[config.mk]
export PLATFORM = asap7
export DESIGN_NAME = pc_sequencer
export DESIGN_NICKNAME = d
export VERILOG_FILES = /design/src/rtl/pc_sequencer.sv
export SDC_FILE = /design/constraint.sdc
export NUM_CORES = 1
export LEC_CHECK = 0
export BUFFER_PORTS_ARGS = -buffer_cell BUFx4_ASAP7_75t_R
export CAP_MARGIN = 15
export CELL_PAD_IN_SITES_DETAIL_PLACEMENT = 2
export CELL_PAD_IN_SITES_GLOBAL_PLACEMENT = 2
export CORE_MARGIN = 1.2
export CORE_UTILIZATION = 29
export CORNER = WC
export DETAILED_ROUTE_END_ITERATION = 8
export PLACE_DENSITY = 0.94
export SYNTH_ARGS = -nofsm -noshare
export SYNTH_HDL_FRONTEND = slang
export SYNTH_SLANG_ARGS = --single-unit
[constraint.sdc]
# times in ps, capacitances in fF
create_clock -name CLK -period 890 [get_ports CLK]
set_clock_uncertainty 20 [all_clocks]
set_input_delay 89 -clock CLK [delete_from_list [all_inputs] [get_ports CLK]]
set_output_delay 89 -clock CLK [all_outputs]
set_load 2 [all_outputs]
[src/rtl/pc_sequencer.sv]
// ---------------------------------------------------------------------------
// pc_sequencer
// Control FSM that sequences the program counter and register-file write of
// the primitive programmable device. It decodes the instruction at the
// current PC and drives the PC enable/operation, the register-file write
// enable and the write-source select. External-input instructions stall on
// a valid/ready handshake. The FSM supports free-run and single-step modes
// and a sticky halt.
//
// Ports:
//   CLK       in   system clock, rising edge
//   rst       in   synchronous active-high reset
//   instr     in   [31:0] instruction at current PC
//                  [31]=B branch, [30]=C jump, [29:28]=WS, [12:5]=offset
//   flag      in   ALU comparison result for the current instruction
//   run_mode  in   1 = free-run, 0 = single-step
//   step      in   step request (level; rising edge used)
//   in_valid  in   external input data available
//   in_ready  out  sequencer accepts external input this cycle
//   pc_en     out  PC advances at next CLK edge
//   pc_op     out  0 = PC+1, 1 = PC+offset
//   rf_we     out  register-file write enable
//   ws        out  [1:0] copy of instr[29:28]
//   halted    out  FSM in HALT
//   state     out  [2:0] FSM state code
//   retired   out  [CNT_W-1:0] completed-instruction count
// ---------------------------------------------------------------------------
module pc_sequencer #(
    parameter int CNT_W = 16,
    parameter int PC_W  = 8
) (
    input  logic             CLK,
    input  logic             rst,
    input  logic [31:0]      instr,
    input  logic             flag,
    input  logic             run_mode,
    input  logic             step,
    input  logic             in_valid,
    output logic             in_ready,
    output logic             pc_en,
    output logic             pc_op,
    output logic             rf_we,
    output logic [1:0]       ws,
    output logic             halted,
    output logic [2:0]       state,
    output logic [CNT_W-1:0] retired
);

    localparam logic [2:0] ST_PAUSE   = 3'd0;
    localparam logic [2:0] ST_EXEC    = 3'd1;
    localparam logic [2:0] ST_WAIT_IN = 3'd2;
    localparam logic [2:0] ST_HALT    = 3'd3;

    // Reduction parity, used to fold the fields this block does not consume.
    function automatic logic parity32(input logic [31:0] v);
        return ^v;
    endfunction

    logic [2:0]       state_r;
    logic [2:0]       next_state_s;
    logic [CNT_W-1:0] retired_r;
    logic             step_q_r;
    logic             step_rise_s;

    logic             b_s;
    logic             c_s;
    logic             halt_i_s;
    logic             br_i_s;
    logic             in_i_s;

    logic             in_ready_s;
    logic             pc_en_s;
    logic             pc_op_s;
    logic             rf_we_s;

    // The branch offset is consumed by the PC datapath, not by this FSM.
    logic [PC_W-1:0]  offset_unused_s;
    logic             fields_unused_s;

    assign offset_unused_s = instr[5 +: PC_W];
    assign fields_unused_s = parity32({instr[27:0], 4'b0000});

    assign b_s         = instr[31];
    assign c_s         = instr[30];
    assign halt_i_s    = b_s & c_s;
    assign br_i_s      = b_s ^ c_s;
    assign in_i_s      = ~b_s & ~c_s & (instr[29:28] == 2'b01);
    assign step_rise_s = step & ~step_q_r;

    // Output decode and next-state selection; rst forces every control low.
    always_comb begin
        in_ready_s   = 1'b0;
        pc_en_s      = 1'b0;
        pc_op_s      = 1'b0;
        rf_we_s      = 1'b0;
        next_state_s = state_r;
        if (rst) begin
            next_state_s = ST_PAUSE;
        end else begin
            case (state_r)
                ST_PAUSE: begin
                    if (run_mode || step_rise_s) begin
                        next_state_s = ST_EXEC;
                    end else begin
                        next_state_s = ST_PAUSE;
                    end
                end
                ST_EXEC: begin
                    if (halt_i_s) begin
                        next_state_s = ST_HALT;
                    end else if (br_i_s) begin
                        pc_en_s = 1'b1;
                        pc_op_s = c_s | (b_s & flag);
                    end else if (in_i_s) begin
                        // in_ready is decided before in_valid is looked at.
                        in_ready_s = 1'b1;
                        if (in_valid) begin
                            pc_en_s = 1'b1;
                            rf_we_s = 1'b1;
                        end else begin
                            next_state_s = ST_WAIT_IN;
                        end
                    end else begin
                        pc_en_s = 1'b1;
                        rf_we_s = 1'b1;
                    end
                end
                ST_WAIT_IN: begin
                    in_ready_s = 1'b1;
                    if (in_valid) begin
                        pc_en_s = 1'b1;
                        rf_we_s = 1'b1;
                    end else begin
                        next_state_s = ST_WAIT_IN;
                    end
                end
                ST_HALT: begin
                    next_state_s = ST_HALT;
                end
                default: begin
                    next_state_s = ST_PAUSE;
                end
            endcase
            // A completing instruction picks the next state from run_mode.
            if (pc_en_s) begin
                next_state_s = run_mode ? ST_EXEC : ST_PAUSE;
            end else begin
                next_state_s = next_state_s;
            end
        end
    end

    // State, step edge history and retired counter.
    always_ff @(posedge CLK) begin
        if (rst) begin
            state_r   <= ST_PAUSE;
            retired_r <= {CNT_W{1'b0}};
            step_q_r  <= 1'b0;
        end else begin
            state_r  <= next_state_s;
            step_q_r <= step;
            if (pc_en_s) begin
                retired_r <= retired_r + {{(CNT_W-1){1'b0}}, 1'b1};
            end
        end
    end

    assign in_ready = in_ready_s;
    assign pc_en    = pc_en_s;
    assign pc_op    = pc_op_s;
    assign rf_we    = rf_we_s;
    assign ws       = instr[29:28];
    assign halted   = (state_r == ST_HALT);
    assign state    = state_r;
    assign retired  = retired_r;

endmodule

==> results of run 1 <==
-- layer usage --
metal | GRT usage [%] | up-vias | share of wire (%)
M5 | 1.55 | 0 | 2.4
M2 | 9.29 | 729 | 42
M3 | 9.80 | 63 | 47
M4 | 2.34 | 13 | 9.0
M6 | 0 | 0 | 0
M7 | 0 | - | 0
M1 | - | 560 | -
-- cell usage in the layout (no fill, tap or decap) --
cell type / n
AND2x2: 7
AND3x1: 7
AND4x1: 5
AND5x1: 2
AO21x1: 8
AOI211x1: 1
AOI21x1: 4
BUFx2: 4
BUFx4: 34
DFFHQNx1: 19
INVx1: 23
INVx2: 2
NAND2x1: 1
NOR2x1: 7
OA211x2: 5
OA21x2: 8
OAI21x1: 8
OR2x2: 4
OR3x1: 11
OR4x1: 9
OR5x1: 3
TIELOx1: 1
XNOR2x2: 2
-- power by group through the flow --
| stage | Clock (mW) | Combinational (mW) | Sequential (mW) |
|---|---|---|---|
| after floorplan | 0 | 0.00813 | 0.0223 |
| after global placement | 0 | 0.0101 | 0.0224 |
| after detailed placement | 0 | 0.0102 | 0.0224 |
| after CTS | 0.00976 | 0.0102 | 0.0216 |
| after global routing | 0.0104 | 0.0107 | 0.0216 |
| final | 0.00968 | 0.0101 | 0.0215 |
-- stage by stage --
step	instance area, µm²	utilization [%]	total power, mW
2_1_floorplan	17.0	-	0.0304
3_3_place_gp	21.0	37.8	0.0325
3_5_place_dp	21.0	37.8	0.0326
4_1_cts	21.3	38.4	0.0415
5_1_grt	21.3	38.4	0.0428
6_report	21.3	38.4	0.0413
-- flip-flops by register name (all words and copies together) (netlist names) --
register / count
state: 2
retired: 16
step_q_r: 1
-- synth_stat cells --
master and instances:
INVx2 2, BUFx6f 2, BUFx3 2, AOI211x1 1, OA211x2 5, DFFHQNx1 19
INVx1 23, BUFx2 8, OR5x1 3, NOR2x1 7, OR2x2 4, OR3x1 11
AND3x1 7, AND4x1 5, TIELOx1 1, AND2x2 7, AO21x1 8, NAND2x1 1
AOI21x1 4, XNOR2x2 2, OR4x1 9, OAI21x1 8, AND5x1 2, OA21x2 8
-- cells by family after synthesis --
group | Yosys count | share of synthesized area, %
compound gates | 34 | 21.6
xor+xnor | 2 | 1.89
buf+inv | 37 | 12.8
flops | 19 | 32.6
other cells | 1 | 0.257
simple gates | 56 | 30.9
-- final cells by class --
type                            instances  area share (%)
Clock buffer                            4            1.37
Inverter                               25            5.27
Multi-Input combinational cell         92            43.4
Sequential cell                        19            26.0
Tap cell                               54            7.40
Tie cell                                1           0.205
Timing Repair Buffer                   34            16.3
-- worst paths after layout --
path / startpoint / to / slack (ps) / depth (start not counted)
worst min register to register: retired[4] / retired[4] / 71 / 1
worst max register to register: state[0] / retired[13] / 398 / 5
worst max-delay path: state[0] / pc_en / 344 / 5
worst min-delay path: rst / retired[12] / 30 / 2
-- critical path, stage by stage, from the launching register on --
cell and delay (ps):
DFFHQNx1 115, INVx2 41, OA211x2 67, OA21x2 60
AND2x2 41, BUFx4 42
==> results_dict.tcl, run 1 <==
set metrics [dict create \
    post_cts_setup_bufs 0 \
    placeableCoreArea_um2 55.5 \
    netSwitchingPower_uw 12.1 \
    syn2layout_area_growth_pct 25.2 \
    fin_hold_ws_ps 30.1 \
    die_height_um 10.1 \
    synth_top_cell_by_area "DFFHQNx1" \
    antenna_cells 0 \
    finish.net_count 214 \
    post_synth_instance_area_um2 17.0 \
    drive_above_1_share_pct 37.7 \
    ctsResizeCount 0 \
    synth_top_area_share_pct 32.6 \
    tritoncts.num_buffers 3 \
    pwr-share-comb_pct 24.4 \
    slew_headroom_pct 16.0 \
    worstSkewPairLatency_ps 68 \
    initial_utilization_pct 30.6 \
    gp_routability_congestion 0.513 \
    route.detailed.wl_per_inst_um 1.65 \
    worst_setup_path_end_kind "output pin" \
    die-area_um2 101 \
    unique_cell_type_count_in_the_yosys_netlist 24 \
    intPower_uw 28.9 \
    synth_seq_area_share_pct 32.6 \
    dr.first_iter.drc_count 11 \
    syn_avg_cell_area_um2 0.114 \
    placed_cells_incl_taps 225 \
    synth_warn 1 \
    grt_pass1_vias 1408 \
    final_period_minus_worst_setup_slack_ps 546 \
    tightest_slew_ps 269 \
    grt_max_degree 22 \
    synthesized_nets 187 \
    worstPathRequired_ps 781 \
    tritoncts "done" \
    regArea_um2 5.54 \
    pin_count 64 \
    m4_wirelength_um 34 \
    p_leak_nw 312 \
    placement.io_buffers 34 \
    multi_input_comb_area_um2 9.24 \
    postRouteAntennaNets 0 \
    rsz0062_at_grt "no" \
    setup.worst_path.start_class "flop" \
    powerDensity_mw_per_mm2 1940 \
    max-vdd-ir-drop_v 0.000419 \
    yosys-top-cells-area "DFFHQNx1 33%, INVx1 5.9%, OR3x1 5.7%" \
    critical_path_class "flop to output pin" \
    register_bit_count_reported_by_yosys 19 \
    routedLengthm2_um 157 \
    cp_data_arrival_time_ps 437 \
    period_share_pct 61.4 \
    route.detailed.vias_per_inst 5.96 \
    clk_transition_reported_paths_ps 53 \
    layout_setup_ws_ps 344 \
    netlist_instances 149 \
    power.clock.fraction_pct 23.4 \
    setup_violations 0 \
    place_hpwl_um 301 \
    cts-hold-fix-buffers 0 \
    wirelength_um 377 \
    final_cell_count_no_fill 229 \
    dr.pass1.iters 3 \
    dieWidth_um 10.1 \
    drc 0 \
    slew_violations 0 \
    share_seq_of_total_power_pct 52.1 \
    htree_levels 1 \
    vias 1365 \
    switching_share_pct 29.3 \
    nFillCells 360 \
    hold_path.class "input port to flop" \
    cp_max_fo 10 \
    preCtsSetupSlack_ps 380 \
    m3_routed_wirelength_um 177 \
    placementRows 27 \
    status "finished, final reports clean" \
    library_cell_used_as_clock_root_buffer "BUFx2" \
    cts.path.max_buffers 2 \
    finalHoldViolations 0 \
    clkSinkCount 19 \
    max_clock_freq_mhz 1830 \
    grt_remaining_overflow 0 \
    grtUsageTotal_pct 4.73 \
    grt_first_pass_wirelength_um 619 \
    setup-tns-final_ps 0 \
    drv_cap 0 \
]
Note: power is estimated with default switching activity, not from simulation.
==> run 2: changes to the inputs <==
--- a/config.mk
+++ b/config.mk
@@ -10,10 +10,10 @@
 export CELL_PAD_IN_SITES_DETAIL_PLACEMENT = 2
 export CELL_PAD_IN_SITES_GLOBAL_PLACEMENT = 2
 export CORE_MARGIN = 1.2
-export CORE_UTILIZATION = 29
+export CORE_UTILIZATION = 24
 export CORNER = WC
 export DETAILED_ROUTE_END_ITERATION = 8
-export PLACE_DENSITY = 0.94
+export PLACE_DENSITY = 0.84
 export SYNTH_ARGS = -nofsm -noshare
 export SYNTH_HDL_FRONTEND = slang
 export SYNTH_SLANG_ARGS = --single-unit
==> constraint.sdc (replaced) <==
# times in ps, capacitances in fF
create_clock -name CLK -period 450 [get_ports CLK]
set_clock_uncertainty 20 [all_clocks]
set_input_delay 45 -clock CLK [delete_from_list [all_inputs] [get_ports CLK]]
set_output_delay 45 -clock CLK [all_outputs]
set_load 2 [all_outputs]
==> results_dict.tcl, run 2 (same netlist as run 1, synthesis figures left out) <==
set metrics [dict create \
    placeableCoreArea_um2 67.8 \
    m3_routed_wirelength_um 202 \
    vias 1461 \
    dr.pass1.iters 2 \
    worstPathRequired_ps 385 \
    critical_path_class "flop to output pin" \
    tritoncts "done" \
    critical_path.startpoint "state[0]" \
    clkSinkCount 19 \
    rrSetupSlack_ps 23 \
    slew_violations 0 \
    dieWidth_um 10.8 \
    reg2reg_to "retired[11]" \
    most_common_library_cell_in_the_layout_ignoring_fill_and_taps "BUFx4" \
    grt_first_pass_wirelength_um 696 \
    timing.critical_path.to "pc_en" \
    drv_cap 0 \
    htree_levels 1 \
    status "finished, final reports clean" \
    max_clock_freq_mhz 2310 \
    grt_remaining_overflow 0 \
    syn2layout_area_growth_pct 34.4 \
    finalInstanceArea_um2 22.8 \
    period_share_pct 96.3 \
    routedLengthm2_um 170 \
    wirelength_um 427 \
    die-area_um2 117 \
    grtUsageTotal_pct 4.74 \
    grt_max_degree 13 \
    setup.worst_path.start_class "flop" \
    largest_reg_flops 16 \
    antenna_cells 0 \
    max-vdd-ir-drop_v 0.00132 \
    pin_count 64 \
    tritoncts.num_buffers 3 \
    cp_data_arrival_time_ps 368 \
    placement.io_buffers 34 \
    library_cell_used_as_clock_root_buffer "BUFx2" \
    grt_pass1_vias 1474 \
    powerDensity_mw_per_mm2 3990 \
    drive_above_1_share_pct 43.2 \
    dr.first_iter.drc_count 6 \
    ctsResizeCount 0 \
    tightest_slew_ps 129 \
    timing.reg2reg.worst_path_depth 5 \
    final_period_minus_worst_setup_slack_ps 433 \
    setup-tns-final_ps 0 \
    cp_max_fo 6 \
    rsz0062_at_grt "no" \
    commonest_non_fill_non_tap_cells_in_the_layout "34 x BUFx4, 23 x INVx1, 19 x BUFx2, 19 x DFFHQNx1, 11 x OR3x1" \
    m4_wirelength_um 41 \
    hold_path.class "input port to flop" \
    worstSkewPairLatency_ps 73 \
    slew_headroom_pct 59.6 \
    setup_violations 0 \
    p_leak_nw 337 \
    placement.cell_area_um2 22.0 \
    clk_transition_reported_paths_ps 58 \
    worst_setup_path_end_kind "output pin" \
    initial_utilization_pct 25.1 \
    cts.path.max_buffers 2 \
    gp_routability_congestion 0.526 \
    route.detailed.wl_per_inst_um 1.69 \
    die_height_um 10.8 \
    finish.net_count 231 \
    nFillCells 433 \
    drc 0 \
    placementRows 30 \
    place_hpwl_um 340 \
    postRouteAntennaNets 0 \
    route.detailed.vias_per_inst 5.80 \
    fin_hold_ws_ps 0.783 \
    timing.rr.start "retired[6]" \
    finalHoldViolations 0 \
]
==> run 2: layer usage <==
layer / track usage [%] / part of all wire, %
M2: 9.66 / 40
M3: 9.26 / 47
M4: 2.87 / 9.6
M5: 1.32 / 3.0
M6: 0 / 0
M7: 0 / 0
==> run 2: worst min path at each step <==
stage | startpoint | end | slack [ps] | depth (start not counted)
final | rst | retired[12] | 0.8 | 3
after global routing | rst | retired[12] | 0.7 | 3
after CTS | rst | retired[12] | 0.05 | 3
after detailed placement | rst | retired[12] | 68 | 2
after global placement | rst | retired[6] | 68 | 2
after floorplan | step | step_q_r | 36 | 1
==> run 2: per-stage QoR <==
step           total power, mW  utilization (%)  worst slack (ps)  cells
2_1_floorplan           0.0599                -              30.8    149
3_3_place_gp            0.0655             32.4              38.2    242
3_5_place_dp            0.0657             32.4              35.4    242
4_1_cts                 0.0907             33.4              7.41    249
5_1_grt                 0.0937             33.7              3.75    252
6_report                0.0910             33.7              16.5    252
==> run 2: timing repair <==
action                                  4_1_cts  5_1_grt
setup buffers                                 1        3
hold buffers                                  2        0
endpoints found under the setup margin        1        1
hold endpoints to repair                      3        0
pin swaps                                     1        0
==> run 2: layout make-up <==
| type | count | area, µm² | share of cell area (%) |
|---|---|---|---|
| flip-flops and latches | 19 | 5.54 | 24.3 |
| clock buffers | 4 | 0.423 | 1.85 |
| well taps | 60 | 1.75 | 7.66 |
| tie cells | 1 | 0.0437 | 0.191 |
| inverters | 25 | 1.12 | 4.91 |
| multi-input cells | 92 | 9.24 | 40.5 |
| repair buffers | 51 | 4.72 | 20.7 |
==> run 2: where the power goes <==
part           total, mW  switching, mW  internal (mW)  leakage (nW)
registers         0.0421        0.00125         0.0408          48.8
logic             0.0232         0.0115         0.0114           281
clock network     0.0257         0.0131         0.0127          7.07
total             0.0910         0.0258         0.0649           337
==> run 2: worst max-delay path, stage by stage (launching register included) <==
cell and delay (ps):
DFFHQNx1 94, INVx2 26, OA211x2 61, OA21x2 42
AND2x2 32, BUFx4 42
